<file path="config.mk">
export PLATFORM = asap7
export DESIGN_NAME = uart_tx_buffered
export DESIGN_NICKNAME = d
export VERILOG_FILES = /design/src/rtl/uart_tx_buffered.sv
export SDC_FILE = /design/constraint.sdc
export NUM_CORES = 1
export LEC_CHECK = 0
export BUFFER_PORTS_ARGS = -buffer_cell BUFx2_ASAP7_75t_R
export CELL_PAD_IN_SITES_DETAIL_PLACEMENT = 0
export CELL_PAD_IN_SITES_GLOBAL_PLACEMENT = 1
export CORE_UTILIZATION = 40
export CORNER = TC
export CTS_CLUSTER_DIAMETER = 30
export CTS_CLUSTER_SIZE = 40
export DETAILED_ROUTE_END_ITERATION = 6
export PLACE_DENSITY = 0.65
export SETUP_SLACK_MARGIN = 20.0
export SYNTH_ARGS = -nofsm -noshare
export SYNTH_HDL_FRONTEND = slang
export SYNTH_SLANG_ARGS = --single-unit
</file>
<file path="constraint.sdc">
# times in ps, capacitances in fF
create_clock -name clk -period 480 [get_ports clk]
set_input_delay 96 -clock clk [delete_from_list [all_inputs] [get_ports clk]]
set_output_delay 96 -clock clk [all_outputs]
set_load 2 [all_outputs]
</file>
<file path="src/rtl/uart_tx_buffered.sv">
// uart_tx_buffered
//   Byte-wide transmit FIFO in front of an 8N1 UART shifter (LSB first,
//   idle-high line). Bytes are sent in write order. The shifter takes the
//   next byte straight from the STOP bit, so queued bytes go out with no
//   idle gap between frames.
//
// Parameters
//   CLK_FREQ    system clock frequency in Hz
//   BAUD        serial bit rate
//   BIT_CYCLES  clocks per serial bit (>= 2); defaults to CLK_FREQ/BAUD rounded
//   FIFO_DEPTH  transmit buffer depth (power of 2, >= 2)
//
// Ports
//   clk                 rising-edge clock
//   reset               synchronous, active-high reset
//   tx_data_in          byte to enqueue
//   write_tx_data       single-cycle enqueue strobe (dropped while full)
//   tx_buffer_full      FIFO holds FIFO_DEPTH bytes
//   tx_buffer_half_full FIFO holds >= FIFO_DEPTH/2 bytes
//   tx_busy             FIFO non-empty or shifter not idle
//   tx_overflow         sticky: a write was dropped while full
//   rs232_tx            serial line
module uart_tx_buffered #(
    parameter int CLK_FREQ   = 100000000,
    parameter int BAUD       = 115200,
    parameter int BIT_CYCLES = (CLK_FREQ + BAUD / 2) / BAUD,
    parameter int FIFO_DEPTH = 16
) (
    input  logic       clk,
    input  logic       reset,
    input  logic [7:0] tx_data_in,
    input  logic       write_tx_data,
    output logic       tx_buffer_full,
    output logic       tx_buffer_half_full,
    output logic       tx_busy,
    output logic       tx_overflow,
    output logic       rs232_tx
);

    localparam int AW = $clog2(FIFO_DEPTH);
    localparam int CW = $clog2(BIT_CYCLES);

    localparam logic [CW-1:0] BAUD_LAST  = CW'(BIT_CYCLES - 1);
    localparam logic [AW:0]   COUNT_FULL = (AW + 1)'(FIFO_DEPTH);
    localparam logic [AW:0]   COUNT_HALF = (AW + 1)'(FIFO_DEPTH / 2);

    typedef enum logic [1:0] {IDLE, START, DATA, STOP} state_t;

    state_t        state, state_next;
    logic [CW-1:0] baud_cnt, baud_cnt_next;
    logic [2:0]    bit_cnt, bit_cnt_next;
    logic [7:0]    shift, shift_next;
    logic          tx_next;

    logic [7:0]    mem [FIFO_DEPTH];
    logic [AW-1:0] wr_ptr, wr_ptr_next;
    logic [AW-1:0] rd_ptr, rd_ptr_next;
    logic [AW:0]   count, count_next;
    logic          push, pop, baud_done;

    // The full flag is the registered copy of count == FIFO_DEPTH, so a pop in
    // the same cycle never frees a slot for a write that arrives while full.
    assign push      = write_tx_data && !tx_buffer_full;
    assign baud_done = (baud_cnt == BAUD_LAST);

    // NOTE: every signal this block writes gets a default first; a path that
    // leaves one unassigned would infer a latch.
    always_comb begin
        state_next    = state;
        baud_cnt_next = baud_cnt;
        bit_cnt_next  = bit_cnt;
        shift_next    = shift;
        tx_next       = rs232_tx;
        pop           = 1'b0;

        case (state)
            IDLE: begin
                tx_next = 1'b1;
                if (count != '0) begin
                    pop           = 1'b1;
                    shift_next    = mem[rd_ptr];
                    bit_cnt_next  = '0;
                    baud_cnt_next = '0;
                    state_next    = START;
                    tx_next       = 1'b0;
                end
            end
            START: begin
                if (baud_done) begin
                    baud_cnt_next = '0;
                    state_next    = DATA;
                    tx_next       = shift[0];
                end else begin
                    baud_cnt_next = baud_cnt + CW'(1);
                end
            end
            DATA: begin
                if (baud_done) begin
                    baud_cnt_next = '0;
                    if (bit_cnt == 3'd7) begin
                        state_next = STOP;
                        tx_next    = 1'b1;
                    end else begin
                        shift_next   = {1'b0, shift[7:1]};
                        tx_next      = shift[1];
                        bit_cnt_next = bit_cnt + 3'd1;
                    end
                end else begin
                    baud_cnt_next = baud_cnt + CW'(1);
                end
            end
            STOP: begin
                if (baud_done) begin
                    baud_cnt_next = '0;
                    // Chain straight into the next frame when more data waits.
                    if (count != '0) begin
                        pop          = 1'b1;
                        shift_next   = mem[rd_ptr];
                        bit_cnt_next = '0;
                        state_next   = START;
                        tx_next      = 1'b0;
                    end else begin
                        state_next = IDLE;
                        tx_next    = 1'b1;
                    end
                end else begin
                    baud_cnt_next = baud_cnt + CW'(1);
                end
            end
            default: begin
                state_next    = IDLE;
                baud_cnt_next = '0;
                tx_next       = 1'b1;
            end
        endcase

        wr_ptr_next = push ? wr_ptr + AW'(1) : wr_ptr;
        rd_ptr_next = pop  ? rd_ptr + AW'(1) : rd_ptr;
        case ({push, pop})
            2'b10:   count_next = count + (AW + 1)'(1);
            2'b01:   count_next = count - (AW + 1)'(1);
            default: count_next = count;
        endcase
    end

    // NOTE: state registers use non-blocking assignments so every register
    // samples the values from before this edge, regardless of statement order.
    always_ff @(posedge clk) begin
        if (reset) begin
            state               <= IDLE;
            baud_cnt            <= '0;
            bit_cnt             <= '0;
            shift               <= '0;
            rs232_tx            <= 1'b1;
            wr_ptr              <= '0;
            rd_ptr              <= '0;
            count               <= '0;
            tx_buffer_full      <= 1'b0;
            tx_buffer_half_full <= 1'b0;
            tx_busy             <= 1'b0;
            tx_overflow         <= 1'b0;
        end else begin
            state               <= state_next;
            baud_cnt            <= baud_cnt_next;
            bit_cnt             <= bit_cnt_next;
            shift               <= shift_next;
            rs232_tx            <= tx_next;
            wr_ptr              <= wr_ptr_next;
            rd_ptr              <= rd_ptr_next;
            count               <= count_next;
            // Flags come from the next count so they update with the count itself.
            tx_buffer_full      <= (count_next == COUNT_FULL);
            tx_buffer_half_full <= (count_next >= COUNT_HALF);
            tx_busy             <= (count_next != '0) || (state_next != IDLE);
            tx_overflow         <= tx_overflow || (write_tx_data && tx_buffer_full);
        end
    end

    // NOTE: the storage array is deliberately not reset; the count and pointers
    // define which entries are valid, so stale contents are never read.
    always_ff @(posedge clk) begin
        if (push && !reset) begin
            mem[wr_ptr] <= tx_data_in;
        end
    end

endmodule

</file>
Word-level counts from Yosys, hierarchy flattened
Memory sizes are Yosys's and may differ from the RTL's. A register that Yosys moved wholly into a read port is not among the register bits.
Cells that the tools add are included.
Storage, ports and cells
  bits in registers: 41
  memories: 1
  logic and storage cells: 82
  input bits: 11
  RAM bits: 128
Memory list
  mem: words 16, bits a word 8, rd ports 1, clocked after memory_dff 1, wr ports 1, RTL line 55  | logic [7:0] mem [FIFO_DEPTH];
Operators by class
  equality and inequality tests: 13
  reduce and logical (&&, ||, !) cells: 15
  multiplexer cells: 34
  order comparisons: 1
  add/sub/neg operators: 6
Operators with widths (number)
  $mux W8: 4
  $pmux W8 S3: 1
  $mux W10: 2
  $pmux W10 S2: 1
  $mux W3: 4
  $add A10 B1 Y10 const B: 1
  $eq A10 B10 Y1 const B: 1
  $mux W1: 10
  $mux W2: 5
  $ne A2 B2 Y1 const B: 5
  $pmux W5 S2: 1
  $reduce_bool A5 Y1: 2
  $pmux W3 S3: 1
  $add A4 B1 Y4 const B: 2
  $mux W4: 2
  $pmux W2 S4: 1
  $eq A2 B2 Y1 const B: 3
  $add A5 B1 Y5 const B: 1
  $eq A5 B5 Y1 const B: 1
  $ge A5 B4 Y1 const B: 1
  $sub A5 B1 Y5 const B: 1
  $eq A2 B1 Y1 const B: 2
  $pmux W1 S4: 1
  $reduce_and A4 Y1: 1
  11 further kinds: 15

Longest topological paths before layout
Gate-level depths: netlist (run 1).
  depth in word-level cells: 8
  gate-level depth with buffers: 14
  gate-level depth less buffers: 12

Worst setup path after synthesis (run 1)
No wires, ideal clock.
  path type: register to register
  start point: register baud_cnt[5]
  end point: register tx_buffer_full
  library setup time: 20.5 ps
  slack: 72.5 ps
  data arrival time: 387.0 ps
  cell stages (with the launch flop): 14
  path through: DFFHQNx1 > NOR2x1 > AND5x2 > AO21x1 > BUFx6f > NAND3x1 > INVx1 > FAx1 > OR3x1 > INVx1 > AO21x1 > AO32x1 > AO21x1 > AND5x2
Between the ends
  cells in the longest elaborated chain, start to end: 6
Ends and longest elaborated chain
  start: declaration: RTL line 50  | logic [CW-1:0] baud_cnt, baud_cnt_next;
  start signal: assignment: RTL line 164  | baud_cnt <= baud_cnt_next;
  $eq A10 B10 Y1 *: RTL line 64  | assign baud_done = (baud_cnt == BAUD_LAST);
  $mux W1 *: RTL line 113  | if (baud_done) begin
  $pmux W1 S2 *: RTL line 76  | case (state)
  $eq A2 B1 Y1 or $eq A2 B2 Y1 (tied branches): RTL line 139  | case ({push, pop})
  $pmux W5 S2 *: RTL line 139
  $eq A5 B5 Y1 *: RTL line 172  | tx_buffer_full <= (count_next == COUNT_FULL);
  end signal: assignment: RTL line 172
  end: declaration: RTL line 33  | output logic tx_buffer_full,
Mark *: on every way between the ends. The rest lies on a longest branch, timed or not.
A chain may end at the register's enable or synchronous reset.

Worst setup path after layout (run 1)
  start point: register state[1]
  end point: register tx_buffer_full
Between the ends
  cells in the longest elaborated chain, start to end: 5
Ends and longest elaborated chain
  start: declaration: RTL line 49  | state_t state, state_next;
  start signal: assignment: RTL line 163  | state <= state_next;
  $eq A2 B2 Y1 or $logic_not A2 Y1 (tied branches): RTL line 76
  $pmux W1 S2 *: RTL line 76
  $eq A2 B1 Y1 or $eq A2 B2 Y1 (tied branches): RTL line 139
  $pmux W5 S2 *: RTL line 139
  $eq A5 B5 Y1 *: RTL line 172
Marked as above.

==> results.cfg, run 1 <==
[worst_setup_path]
startpoint_type = register
cpMostUsedCell = AO21x1
max_stage_delay_ps = 80
crit_fanout = 14
worst_ep_required_time_ps = 559
endpoint_kind = register
path_cells = AND2x2 -> AO21x1 -> NAND3x1 -> INVx1 -> FAx1 -> OR3x1 -> INVx1 -> AO21x1 -> AO32x1 -> AO21x1 -> AND5x2
critPathArrivalTime_ps = 497
critPathKind = register to register
cpMaxStageDelayCell = DFFHQNx1

[grt]
grt_overflow_total = 0
grt_pass1_vias = 6773
grt_max_degree = 46
grt_pass1_wl_um = 3650
grtUsageTotal_pct = 7.70

[yosys]
synth_most_common_cell = DFFHQNx1
synth_cell_types = 37
yosys-top-cells-area = DFFHQNx1, NAND2x1, OA21x2
synth_top_cell_area_share_pct = 41.6
synth_ff_type = DFFHQNx1
ys_seq_area_share_pct = 41.6
syn_nets = 975
synth_async_sr_flop_share_pct = 0
synth_warnings = 1
synth_cells = 963
yosysTopAreaCell = DFFHQNx1
synth_area_per_cell_um2 = 0.126
syn_area_um2 = 121
ys_seq_elements = 173
yosys-top-cells-count = DFFHQNx1, NAND2x1, OA21x2

[placement]
port_buffers = 15
dp_hpwl_um = 1490
dp_slack_ps = 62.5
dp_cells = 1046
gp_congestion = 0.526

[layout]
n_antenna_cell = 0
drive_above_1_share_pct = 28.3
syn_to_final_growth_pct = 4.98
instances_no_fill = 1078
seqCellArea_um2 = 50.5
fillers = 1563
nNetsFinal = 949
multi_input_area_um2 = 60.9

[clocking]
cts_made_buffers = 17
cts_hold_buffers = 0
htree_levels = 4
cts_tree = done
post_cts_resized = 0
cts.reportedPaths.clkPinSlew_ps = 17
root_buffer = BUFx4
clockBufferDepth = 2
insertion_delay_ps = 88
clkSinkCount = 173
cts_setup_buffers = 0

[timing]
post-route-period-util_pct = 87.0
setup_viol = 0
slew_headroom_pct = 47.2
hold_violations = 0
fin_ws_ps = 62.4
fmax_ghz = 2.39
worstMarginPinSlew_ps = 169
drv_slew = 0
skew_ps = 7.13
min_period_ps = 418
rsz0062_at_grt = no
final.setup.tns_ps = 0

[drt]
antenna_left = 0
drc_errors = 0
vias = 7794
drt_pre_antenna_iters = 4
drt-initial-drc-count = 151
wl_per_cell_um = 2.20
totalWireLength_um = 2380
vias_per_cell = 7.23

[die]
design.die.area_um2 = 377
start_util_pct = 40.4
placementRows = 64
ios = 16
fp.dieH_um = 19.4
die_w_um = 19.4
fp.coreArea_um2 = 300

[run_status]
run_status = finished clean

[pwr]
p_leak_nw = 118
powerDensity_mw_per_mm2 = 12300
ir_worst_vdd_mv = 3.62

[job]
maxCapViolCount = 0

[min_path]
min-delay-path-class = input port to register
[sequential cells by signal, summed over array words and instances (netlist names), 2 cells and up, named ones only]
name      count
shift         8
rd_ptr        4
wr_ptr        4
count         5
mem         128
bit_cnt       3
state         2
baud_cnt     10
[cell type report]
| type | count | share of cell area [%] |
|---|---|---|
| Timing Repair Buffer | 26 | 1.62 |
| Clock inverter | 8 | 0.608 |
| Tap cell | 128 | 2.93 |
| Inverter | 96 | 3.31 |
| Multi-Input combinational cell | 623 | 47.9 |
| Clock buffer | 24 | 3.93 |
| Sequential cell | 173 | 39.7 |
[report_power, final]
part / internal [mW] / total (mW) / switching, mW
combinational: 0.281 / 0.551 / 0.270
clock: 0.225 / 0.397 / 0.172
sequential: 0.558 / 0.621 / 0.0638
total: 1.06 / 1.57 / 0.506
[worst max-delay path: cells and delay by family, from the launching register on]
| family | cells | cell delay [ps] |
|---|---|---|
| and+or+nand+nor | 4 | 139 |
| adders and majority gates | 1 | 48 |
| AOI/OAI and AO/OA | 4 | 115 |
| DFF | 1 | 80 |
| buffers and inverters | 2 | 27 |
[path summary, 6_finish.rpt]
check                                from             end  slack (ps)  cells past startpoint
worst min register to register  mem[3][6]       mem[3][6]          65                      2
worst min-delay path                reset        count[2]          41                      2
worst max register to register   state[1]  tx_buffer_full          62                     11
worst max-delay path             state[1]  tx_buffer_full          62                     11
[placed cells by master, fill, tap and decap left out, types with 4 or more instances in the layout]
| cell type | synthesis | routed |
|---|---|---|
| OAI22x1 | 7 | 7 |
| BUFx10 | 0 | 18 |
| OR3x1 | 50 | 50 |
| OR2x2 | 6 | 6 |
| XNOR2x2 | 5 | 5 |
| BUFx3 | 3 | 11 |
| AND2x2 | 19 | 19 |
| AND3x1 | 30 | 30 |
| BUFx2 | 63 | 15 |
| DFFHQNx1 | 173 | 172 |
| INVx1 | 95 | 95 |
| NAND2x1 | 153 | 153 |
| NOR2x1 | 69 | 69 |
| XOR2x2 | 4 | 4 |
| OA211x2 | 68 | 68 |
| AO21x1 | 72 | 72 |
| AND4x1 | 4 | 4 |
| OA21x2 | 99 | 99 |
| OR4x1 | 10 | 10 |
| AOI21x1 | 6 | 6 |
[metal layers]
metal  track usage (%)  up-vias  routed length, um
M1                   -     3149                  -
M2                19.0     4415               1100
M3                15.1      203               1150
M4                1.76       27                100
M5                1.47        0                 27
M6                   0        0                  0
M7                   0        -                  0
[per-stage QoR]
| stage | area (um^2) | hold WS [ps] | utilization [%] | total power [mW] |
|---|---|---|---|---|
| after floorplan | 121 | 64.3 | - | 1.14 |
| after global placement | 121 | 65.5 | 40.5 | 1.19 |
| after detailed placement | 121 | 65.3 | 40.5 | 1.19 |
| after CTS | 127 | 37.2 | 42.5 | 1.58 |
| after global routing | 127 | 36.0 | 42.5 | 1.62 |
| final | 127 | 41.2 | 42.5 | 1.57 |
[kinds of logic (layout without fill, tap and decap cells)]
family / Yosys count / count (layout) / share of synthesized area (%)
AOI/OAI and AO/OA: 262 / 262 / 22.6
xor gates and xnor gates: 10 / 10 / 1.34
adders and majority gates: 1 / 1 / 0.168
buffers and inverters: 167 / 154 / 8.06
DFF: 173 / 173 / 41.6
and+or+nand+nor: 350 / 350 / 26.2
(Power assumes the default switching activity.)
==> run 2: changes to the inputs <==
--- a/config.mk
+++ b/config.mk
@@ -14,7 +14,9 @@
 export CTS_CLUSTER_SIZE = 40
 export DETAILED_ROUTE_END_ITERATION = 6
 export PLACE_DENSITY = 0.65
+export REMOVE_ABC_BUFFERS = 1
 export SETUP_SLACK_MARGIN = 20.0
 export SYNTH_ARGS = -nofsm -noshare
 export SYNTH_HDL_FRONTEND = slang
 export SYNTH_SLANG_ARGS = --single-unit
+export TNS_END_PERCENT = 1
==> results.cfg, run 2 (synthesis results as in run 1) <==
[clocking]
insertion_delay_ps = 90
cts.reportedPaths.clkPinSlew_ps = 19
post_cts_resized = 0
cts_setup_buffers = 0
clkSinkCount = 173
cts_tree = done
cts_hold_buffers = 0
htree_levels = 4
cts_made_buffers = 17
clockBufferDepth = 2
root_buffer = BUFx4

[die]
placementRows = 64
start_util_pct = 40.4
design.die.area_um2 = 377
die_w_um = 19.4
ios = 16
fp.coreArea_um2 = 300
fp.dieH_um = 19.4

[grt]
grt_max_degree = 129
grt_overflow_total = 0
grtUsageTotal_pct = 7.56
grt_pass1_wl_um = 3580
grt_pass1_vias = 6754

[drt]
wirelength_m2_um = 1120
drc_errors = 0
vias = 7754
vias_per_cell = 7.21
antenna_left = 0
highest_layer = M5
drt-initial-drc-count = 156
totalWireLength_um = 2340
wl_m3_um = 1100
dr_wl_m4_um = 95
wl_per_cell_um = 2.17
drt_pre_antenna_iters = 3

[layout]
largest_reg_flops = 128
n_antenna_cell = 0
instances_no_fill = 1075
final_cell_area_um2 = 128
drive_above_1_share_pct = 28.1
nNetsFinal = 946
mostFrequentLayoutCell = DFFHQNx1
max_flop_register = mem
mostFrequentLayoutCells = DFFHQNx1, NAND2x1, OA21x2
reg_top3 = mem: 128 flops, baud_cnt: 10 flops, shift: 8 flops
syn_to_final_growth_pct = 5.35

[worst_setup_path]
timing.rr.start = state[1]
critPathArrivalTime_ps = 495
crit_fanout = 14
startpoint_type = register
r2r_end = tx_buffer_full
r2r_cells = 11
cpMostUsedCell = AO21x1
max_stage_delay_ps = 81
worst_ep_required_time_ps = 560
path_cells = AND2x2 -> AO21x1 -> NAND3x1 -> INVx1 -> FAx1 -> OR3x1 -> INVx1 -> AO21x1 -> AO32x1 -> AO21x1 -> AND5x2
critPathBufInv = 2
crit_family = simple AND/OR/NAND/NOR gates
ff2ff_setup_slack_ps = 65
endpoint_kind = register
critPathKind = register to register
cpMaxStageDelayCell = DFFHQNx1

[timing]
min_period_ps = 415
worstMarginPinSlew_ps = 303
setup_viol = 0
slew_headroom_pct = 5.38
drv_slew = 0
fin_ws_ps = 64.7
rsz0062_at_grt = no
post-route-period-util_pct = 86.5
final.setup.tns_ps = 0
skew_ps = 9.01
fmax_ghz = 2.41
hold_violations = 0

[pwr]
p_leak_nw = 117
powerDensity_mw_per_mm2 = 12000
ir_worst_vdd_mv = 4.49
power_mw = 1.53

[placement]
port_buffers = 15
dp_slack_ps = 64.0
dp_cells = 1043
dp_hpwl_um = 1450
gp_congestion = 0.520
dpl_cell_area_um2 = 121

[min_path]
min-delay-path-class = input port to register
hold_depth = 3
min_to = tx_overflow
hp-start = write_tx_data

[run_status]
run_status = finished clean

[job]
maxCapViolCount = 0
==> run 2: area by class of cell <==
class | instances | area [um^2]
Timing Repair Buffer | 23 | 1.91
Fill cell | 1543 | 172
Clock buffer | 17 | 3.37
Sequential cell | 173 | 50.5
Inverter | 96 | 4.21
Tap cell | 128 | 3.73
Multi-Input combinational cell | 623 | 60.9
Clock inverter | 15 | 3.00
==> run 2: how the worst max path moves through the flow <==
stage | start | endpoint | slack [ps] | cells after the start
after detailed placement | state[1] | tx_buffer_full | 64 | 10
after global routing | state[1] | tx_buffer_full | 49 | 10
final | state[1] | tx_buffer_full | 65 | 11
after floorplan | register | shift[1] | -158 | 5
after CTS | state[0] | tx_buffer_full | 66 | 11
after global placement | state[1] | tx_buffer_full | 68 | 10
==> run 2: per-layer routing <==
| layer | vias up | GRT usage, % |
|---|---|---|
| M7 | - | 0 |
| M6 | 0 | 0 |
| M5 | 0 | 1.44 |
| M4 | 21 | 1.78 |
| M3 | 185 | 14.5 |
| M2 | 4405 | 19.1 |
| M1 | 3143 | - |
==> run 2: power breakdown <==
group	leakage (nW)	internal (mW)	switching, mW
sequential	37.8	0.556	0.0593
combinational	71.5	0.281	0.273
clock	7.33	0.169	0.195
==> run 2: worst min-delay path, cell delays in order <==
cell and delay (ps):
BUFx2 18, AO21x1 21, AND2x2 18
==> run 2: metrics by stage <==
stage	util [%]	hold slack, ps
2_1_floorplan	-	64.3
3_3_place_gp	40.5	65.4
3_5_place_dp	40.5	65.3
4_1_cts	42.6	50.2
5_1_grt	42.6	47.1
6_report	42.6	52.4
==> run 3: changes to the inputs <==
==> config.mk (replaced) <==
export PLATFORM = asap7
export DESIGN_NAME = uart_tx_buffered
export DESIGN_NICKNAME = d
export VERILOG_FILES = /design/src/rtl/uart_tx_buffered.sv
export SDC_FILE = /design/constraint.sdc
export NUM_CORES = 1
export LEC_CHECK = 0
export BUFFER_PORTS_ARGS = -buffer_cell BUFx2_ASAP7_75t_R
export CORE_UTILIZATION = 40
export CORNER = TC
export CTS_CLUSTER_DIAMETER = 30
export CTS_CLUSTER_SIZE = 40
export DETAILED_ROUTE_END_ITERATION = 6
export PLACE_DENSITY = 0.54
export SETUP_SLACK_MARGIN = 20.0
export SLEW_MARGIN = 10
export SYNTH_ARGS = -nofsm -noshare
export SYNTH_HDL_FRONTEND = slang
export SYNTH_SLANG_ARGS = --single-unit
export TNS_END_PERCENT = 1
==> results.cfg, run 3 (synthesis results as in run 1) <==
[timing]
final.setup.tns_ps = 0
hold_violations = 0
post-route-period-util_pct = 87.2
drv_slew = 0
fmax_ghz = 2.39
skew_ps = 7.57
setup_viol = 0
rsz0062_at_grt = no
min_period_ps = 419
slew_headroom_pct = 44.9
worstMarginPinSlew_ps = 176

[worst_setup_path]
crit_fanout = 14
r2r_end = tx_buffer_full
worst_ep_required_time_ps = 559
critPathArrivalTime_ps = 498
critPathKind = register to register
r2r_cells = 11
endpoint_kind = register
timing.rr.start = state[1]
ff2ff_setup_slack_ps = 61
startpoint_type = register

[clocking]
htree_levels = 4
post_cts_resized = 0
root_buffer = BUFx4
cts_tree = done
insertion_delay_ps = 88
cts_made_buffers = 17
clkSinkCount = 173
cts.reportedPaths.clkPinSlew_ps = 16
clockBufferDepth = 2
cts_hold_buffers = 0
cts_setup_buffers = 0

[grt]
grt_pass1_vias = 6807
grt_overflow_total = 0
grt_pass1_wl_um = 3570
grt_max_degree = 38
grtUsageTotal_pct = 7.45

[die]
ios = 16
start_util_pct = 40.4
placementRows = 64
fp.dieH_um = 19.4
design.die.area_um2 = 377
die_w_um = 19.4
fp.coreArea_um2 = 300

[min_path]
hp-start = reset
hold_depth = 2
min-delay-path-class = input port to register
min_to = count[2]

[layout]
syn_to_final_growth_pct = 5.61
mostFrequentLayoutCells = DFFHQNx1, NAND2x1, OA21x2
mostFrequentLayoutCell = DFFHQNx1
n_antenna_cell = 0
fillers = 1525
largest_reg_flops = 128
utilization_pct = 42.7
drive_above_1_share_pct = 28.4
nNetsFinal = 950
max_flop_register = mem
reg_top3 = mem: 128 flops, baud_cnt: 10 flops, shift: 8 flops

[pwr]
p_leak_nw = 119
ir_worst_vdd_mv = 3.63
powerDensity_mw_per_mm2 = 12400

[placement]
gp_congestion = 0.539
port_buffers = 15
dp_hpwl_um = 1490

[drt]
vias = 7705
drt-initial-drc-count = 136
drt_pre_antenna_iters = 3
drc_errors = 0
vias_per_cell = 7.14
totalWireLength_um = 2320
wl_per_cell_um = 2.15
antenna_left = 0

[run_status]
run_status = finished clean

[job]
maxCapViolCount = 0
[run 3: cell count changes in the layout (fill, tap and decap cells not counted), sizes merged]
cell / previous run / this run
CKINVDC: 6 / 1
BUF: 40 / 52
INV: 105 / 102
[run 3: report_power, final]
group | internal, mW | switching [mW] | total, mW | leakage (nW)
Combinational | 0.287 | 0.263 | 0.550 | 72.4
Sequential | 0.557 | 0.0734 | 0.631 | 37.8
Clock | 0.236 | 0.171 | 0.407 | 8.75
[run 3: layer usage]
| layer | vias to the layer above | global-route usage (%) | routed length (um) |
|---|---|---|---|
| M3 | 210 | 14.6 | 1100 |
| M2 | 4315 | 18.6 | 1100 |
| M4 | 28 | 1.59 | 85 |
| M5 | 0 | 1.44 | 30 |
| M6 | 0 | 0 | 0 |
| M7 | - | 0 | 0 |
| M1 | 3152 | - | - |
[run 3: worst max-delay path by stage]
stage / start / to / cells after the start
after CTS: state[1] / tx_buffer_full / 11
after global routing: state[1] / tx_buffer_full / 11
after detailed placement: state[1] / tx_buffer_full / 10
after floorplan: baud_cnt[5] / tx_buffer_full / 13
final: state[1] / tx_buffer_full / 11
after global placement: state[1] / tx_buffer_full / 10
[run 3: final cells by class]
cell class	instances	area (um^2)	area share, %
multi-input combinational	623	60.9	47.6
tap	128	3.73	2.92
sequential	173	50.5	39.4
timing repair buffer	27	2.43	1.90
clock buffer	25	5.25	4.10
clock inverter	7	0.904	0.706
inverter	96	4.21	3.29
[run 3: critical path: stages (launching register included)]
cell	delay, ps
DFFHQNx1	80
AND2x2	54
AO21x1	35
NAND3x1	26
INVx1	19
FAx1	51
OR3x1	29
INVx1	8
AO21x1	21
AO32x1	29
AO21x1	28
AND5x2	30
[run 3: per-stage QoR]
stage / instances / instance area (um^2) / hold slack [ps] / worst slack, ps / power (mW)
after floorplan: 963 / 121 / 64.3 / 72.5 / 1.14
after global placement: 1047 / 122 / 65.5 / 67.7 / 1.20
after detailed placement: 1047 / 122 / 65.2 / 64.0 / 1.20
after CTS: 1079 / 128 / 38.5 / 64.4 / 1.60
after global routing: 1079 / 128 / 38.5 / 48.8 / 1.64
final: 1079 / 128 / 41.0 / 61.2 / 1.59
